### src/rtl/control_signals_if.sv
// Microinstruction bundle: the ROM word and instruction register fields in, the registered datapath controls out.
interface control_signals_if;
  logic [34:0] ROMIN;
  logic [3:0]  WR;
  logic [3:0]  RR;
  logic [15:0] WE;
  logic [15:0] RE;
  logic [11:0] CTL;
  logic [2:0]  ALUMUX;
  logic [2:0]  ALUCTRL;
  logic [4:0]  NXTADD;

  modport master (
    output ROMIN, WR, RR,
    input  WE, RE, CTL, ALUMUX, ALUCTRL, NXTADD
  );

  modport slave (
    input  ROMIN, WR, RR,
    output WE, RE, CTL, ALUMUX, ALUCTRL, NXTADD
  );
endinterface

### src/rtl/control_signals.sv
// Decodes a control-ROM microinstruction into registered one-hot write/read enables plus pass-through fields.
// Optional macro CTRLSIG_ZERO_REG_EN: WE0 is never asserted, so register 0 is read-only.
module control_signals (
  input logic              clk,
  input logic              reset_n,
  control_signals_if.slave bus
);
  // ROMIN field slices
  logic [4:0]  nxtadd_f;
  logic [2:0]  aluctrl_f;
  logic [2:0]  alumux_f;
  logic        wen, wsrc, ren, rsrc;
  logic [3:0]  wsel, rsel;
  logic [11:0] ctl_f;

  assign nxtadd_f  = bus.ROMIN[34:30];
  assign aluctrl_f = bus.ROMIN[29:27];
  assign alumux_f  = bus.ROMIN[26:24];
  assign wen       = bus.ROMIN[23];
  assign wsrc      = bus.ROMIN[22];
  assign wsel      = bus.ROMIN[21:18];
  assign ren       = bus.ROMIN[17];
  assign rsrc      = bus.ROMIN[16];
  assign rsel      = bus.ROMIN[15:12];
  assign ctl_f     = bus.ROMIN[11:0];

  logic [3:0]  wr_idx, rd_idx;
  logic [15:0] we_d, re_d;

  always_comb begin
    wr_idx = wsrc ? bus.WR : wsel;
    rd_idx = rsrc ? bus.RR : rsel;
    we_d   = '0;
    re_d   = '0;
    if (wen) we_d[wr_idx] = 1'b1;
    if (ren) re_d[rd_idx] = 1'b1;
`ifdef CTRLSIG_ZERO_REG_EN
    we_d[0] = 1'b0;
`else
    we_d[0] = we_d[0];
`endif
  end

  logic [15:0] we_q, re_q;
  logic [11:0] ctl_q;
  logic [2:0]  alumux_q, aluctrl_q;
  logic [4:0]  nxtadd_q;

  // Reset forces NXTADD to 0 so the sequencer restarts at microaddress 0.
  always_ff @(posedge clk or negedge reset_n) begin
    if (!reset_n) begin
      we_q      <= '0;
      re_q      <= '0;
      ctl_q     <= '0;
      alumux_q  <= '0;
      aluctrl_q <= '0;
      nxtadd_q  <= '0;
    end else begin
      we_q      <= we_d;
      re_q      <= re_d;
      ctl_q     <= ctl_f;
      alumux_q  <= alumux_f;
      aluctrl_q <= aluctrl_f;
      nxtadd_q  <= nxtadd_f;
    end
  end

  assign bus.WE      = we_q;
  assign bus.RE      = re_q;
  assign bus.CTL     = ctl_q;
  assign bus.ALUMUX  = alumux_q;
  assign bus.ALUCTRL = aluctrl_q;
  assign bus.NXTADD  = nxtadd_q;
endmodule

### src/flat_wrapper.sv
// flat-port wrapper written by rule: the top's interface ports become plain ports
module control_signals_flat 
  (clk, reset_n, bus_ROMIN, bus_WR, bus_RR, bus_WE, bus_RE, bus_CTL, bus_ALUMUX, bus_ALUCTRL, bus_NXTADD);
  control_signals_if bus_i ();
  input logic clk;
  input logic reset_n;
  input wire logic [$bits(bus_i.ROMIN)-1:0] bus_ROMIN;
  input wire logic [$bits(bus_i.WR)-1:0] bus_WR;
  input wire logic [$bits(bus_i.RR)-1:0] bus_RR;
  output wire logic [$bits(bus_i.WE)-1:0] bus_WE;
  output wire logic [$bits(bus_i.RE)-1:0] bus_RE;
  output wire logic [$bits(bus_i.CTL)-1:0] bus_CTL;
  output wire logic [$bits(bus_i.ALUMUX)-1:0] bus_ALUMUX;
  output wire logic [$bits(bus_i.ALUCTRL)-1:0] bus_ALUCTRL;
  output wire logic [$bits(bus_i.NXTADD)-1:0] bus_NXTADD;
  assign bus_i.ROMIN = bus_ROMIN;
  assign bus_i.WR = bus_WR;
  assign bus_i.RR = bus_RR;
  assign bus_WE = bus_i.WE;
  assign bus_RE = bus_i.RE;
  assign bus_CTL = bus_i.CTL;
  assign bus_ALUMUX = bus_i.ALUMUX;
  assign bus_ALUCTRL = bus_i.ALUCTRL;
  assign bus_NXTADD = bus_i.NXTADD;
  control_signals u_core (.clk(clk), .reset_n(reset_n), .bus(bus_i));
endmodule
### config.mk
export PLATFORM = ihp-sg13g2
export DESIGN_NAME = control_signals_flat
export DESIGN_NICKNAME = d
export VERILOG_FILES = /design/src/rtl/control_signals_if.sv /design/src/rtl/control_signals.sv /design/src/flat_wrapper.sv
export SDC_FILE = /design/constraint.sdc
export NUM_CORES = 1
export LEC_CHECK = 0
export BUFFER_PORTS_ARGS = -buffer_cell sg13g2_buf_2
export CAP_MARGIN = 40
export CORE_MARGIN = 20
export CORE_UTILIZATION = 36
export CTS_BUF_LIST = sg13g2_buf_16
export DETAILED_ROUTE_END_ITERATION = 10
export PLACE_DENSITY_LB_ADDON = 0.2
export SLEW_MARGIN = 5
export SYNTH_ARGS = -nofsm -noshare
export SYNTH_HDL_FRONTEND = slang
export SYNTH_SLANG_ARGS = --single-unit
### constraint.sdc
create_clock -name clk -period 0.8 [get_ports clk]
set_input_delay 0.16 -clock clk [delete_from_list [all_inputs] [get_ports clk]]
set_output_delay 0.16 -clock clk [all_outputs]
set_load 0.02 [all_outputs]
==> flow_metrics.env <==
export IMPL_num_antenna_cells=0
export IMPL_ir_drop_mv=12.19
export IMPL_gp_congestion=0.6132
export IMPL_cts_root_buf="buf_16"
export IMPL_wl_per_cell_um=28.60
export IMPL_cp_arrival_ns=0.65
export IMPL_synth_seq_cells=55
export IMPL_worst_pin_slew_ns=0.2245
export IMPL_syn_inst=137
export IMPL_grt_max_degree=9
export IMPL_drc_errors=0
export IMPL_wl_metal3_um=3439
export IMPL_dr_pass1_iters=4
export IMPL_post_cts_setup_buffers=0
export IMPL_max_freq_mhz=1621
export IMPL_clock_path_buffers=2
export IMPL_path_buf_inv=2
export IMPL_netlist_area_um2=3435
export IMPL_taps=0
export IMPL_cts_num_sinks=55
export IMPL_nNetsFinal=300
export IMPL_io_pins=100
export IMPL_final_core_util_pct=52.41
export IMPL_slowest_delay_ns=0.13
export IMPL_via_per_inst=5.142
export IMPL_crit_required_ns=0.83
export IMPL_tritoncts="done"
export IMPL_final_common_cell="buf_2"
export IMPL_hp_class="input pin to register"
export IMPL_worstPathMaxFanout=8
export IMPL_syn_area_per_cell_um2=25.07
export IMPL_cts_resized=0
export IMPL_cellLeakagePower_nw=309.1
export IMPL_drtIter0Drc=52
export IMPL_slowest_stage="nor2b_1"
export IMPL_finalSetupTns_ns=0
export IMPL_ctsHoldBuffers=0
export IMPL_status="finished, final reports clean"
export IMPL_cap_violations=0
export IMPL_worst_hold_startpoint="bus_ROMIN[28]"
export IMPL_cp_start_kind="input pin"
export IMPL_cp_end_kind="register"
export IMPL_hpwl_um=5984
export IMPL_area_delta_synth_final_pct=40.52
export IMPL_layout_drive_gt1_share_pct=44.49
export IMPL_yosys_warnings=1
export IMPL_whs_path_depth=1
export IMPL_io_buffers=99
export IMPL_slew_violations=0
export IMPL_start_util_pct=37.30
export IMPL_worst_setup_hold_path_clk_slew_ns=0.02
export IMPL_max_slew_margin_rel_pct=91.05
export IMPL_grt_use_total_pct=5.345
export IMPL_layout_common_cells="buf_2, dfrbpq_1, nor2_1"
export IMPL_wl_um=7264
export IMPL_grt_setup_unrepaired="no"
export IMPL_antenna_found_initial=0
export IMPL_dieWidth_um=137.7
export IMPL_drt_metal2_wl_um=3789
export IMPL_grt_pass1_wl_um=10660
export IMPL_wl_metal4_um=34
export IMPL_setup_ws_ns=0.1830
export IMPL_whs_endpoint="u_core.bus.ALUCTRL[1]$_DFF_PN0_"
export IMPL_path_depth=5
export IMPL_path_cells="buf_2 -> buf_1 -> nand3b_1 -> o21ai_1 -> nor2b_1"
export IMPL_drv_fanout=0
export IMPL_fp_dieH_um=137.7
export IMPL_coreArea_um2=9208
export IMPL_power_density_nw_per_um2=1355
export IMPL_hold_viol=0
export IMPL_crit_family="simple AND/OR/NAND/NOR gates"
export IMPL_synth_nets=182
export IMPL_finalCritPeriodShare_pct=77.13
export IMPL_num_fill_cells=512
export IMPL_die_area_um2=18950
export IMPL_crit_type="input pin to register"
export IMPL_post_place_ws_ns=0.01439
export IMPL_ys_seq_area_share_pct=78.46
export IMPL_fin_crit_ns=0.6170
export IMPL_grt_overflow=0
export IMPL_h_tree_depth=3
export IMPL_grt_pass1_vias=1431
export IMPL_cts_buffers=9
export IMPL_via_count=1306
export IMPL_antenna_left=0
export IMPL_placementRows=25
export IMPL_synth_cell_types=10
export IMPL_setup_viol=0
[routing by layer]
metal / vias up / global-route usage (%) / part of all wire (%)
Metal5: - / 0 / 0
Metal4: 0 / 0 / 0.47
Metal3: 13 / 8.747 / 47
Metal2: 562 / 13.14 / 52
Metal1: 731 / - / -
[flip-flops by register name (all words and copies together), names as in the netlist]
name / count
u_core.bus.RE: 16
u_core.bus.NXTADD: 5
u_core.bus.CTL: 12
u_core.bus.WE: 16
u_core.bus.ALUCTRL: 3
u_core.bus.ALUMUX: 3
[cell usage after synthesis, drive strengths merged]
master  number  area share, %
dfrbpq      55             78
nor2        28            5.9
nor2b       20            5.3
a22oi       14            4.4
and2         8            2.1
inv          4           0.63
buf          2            1.4
nand2b       2           0.53
nand3b       2           0.74
o21ai        2           0.53
[stage by stage]
step	std cells	area, um^2	hold WS (ns)	power [mW]
after CTS	254	4826	0.07265	6.593
after global routing	254	4826	0.06532	6.705
after detailed placement	244	4413	0.2511	4.189
after global placement	244	4413	0.2511	4.184
final	254	4826	0.08545	6.539
after floorplan	137	3435	0.1922	3.973
[how the worst max path moves through the flow]
stage,endpoint,startpoint
2_1_floorplan,u_core.bus.RE[8]$_DFF_PN0_,bus_ROMIN[16]
3_3_place_gp,u_core.bus.WE[9]$_DFF_PN0_,bus_ROMIN[22]
4_1_cts,u_core.bus.WE[8]$_DFF_PN0_,bus_ROMIN[22]
3_5_place_dp,u_core.bus.WE[8]$_DFF_PN0_,bus_ROMIN[22]
5_1_grt,u_core.bus.RE[9]$_DFF_PN0_,bus_ROMIN[16]
6_report,u_core.bus.RE[11]$_DFF_PN0_,bus_ROMIN[16]
[where the power goes]
group	internal [mW]	switching (mW)
logic	0.166	0.196
registers	3.78	0.0122
clock network	1.64	0.744
[cell families after synthesis]
group | share of synthesized area (%)
AO/OA/AOI/OAI | 4.951
buffers and inverters | 2.008
AND/OR/NAND/NOR | 14.58
flip-flops | 78.46
[final cells by class]
type / count / area, um^2 / area share, %
inverters: 4 / 21.77 / 0.4511
multi-input cells: 76 / 671.3 / 13.91
clock buffers: 9 / 408.2 / 8.459
flip-flops and latches: 55 / 2694 / 55.83
clock inverters: 1 / 5.443 / 0.1128
repair buffers: 109 / 1025 / 21.24
(Power assumes the default switching activity.)
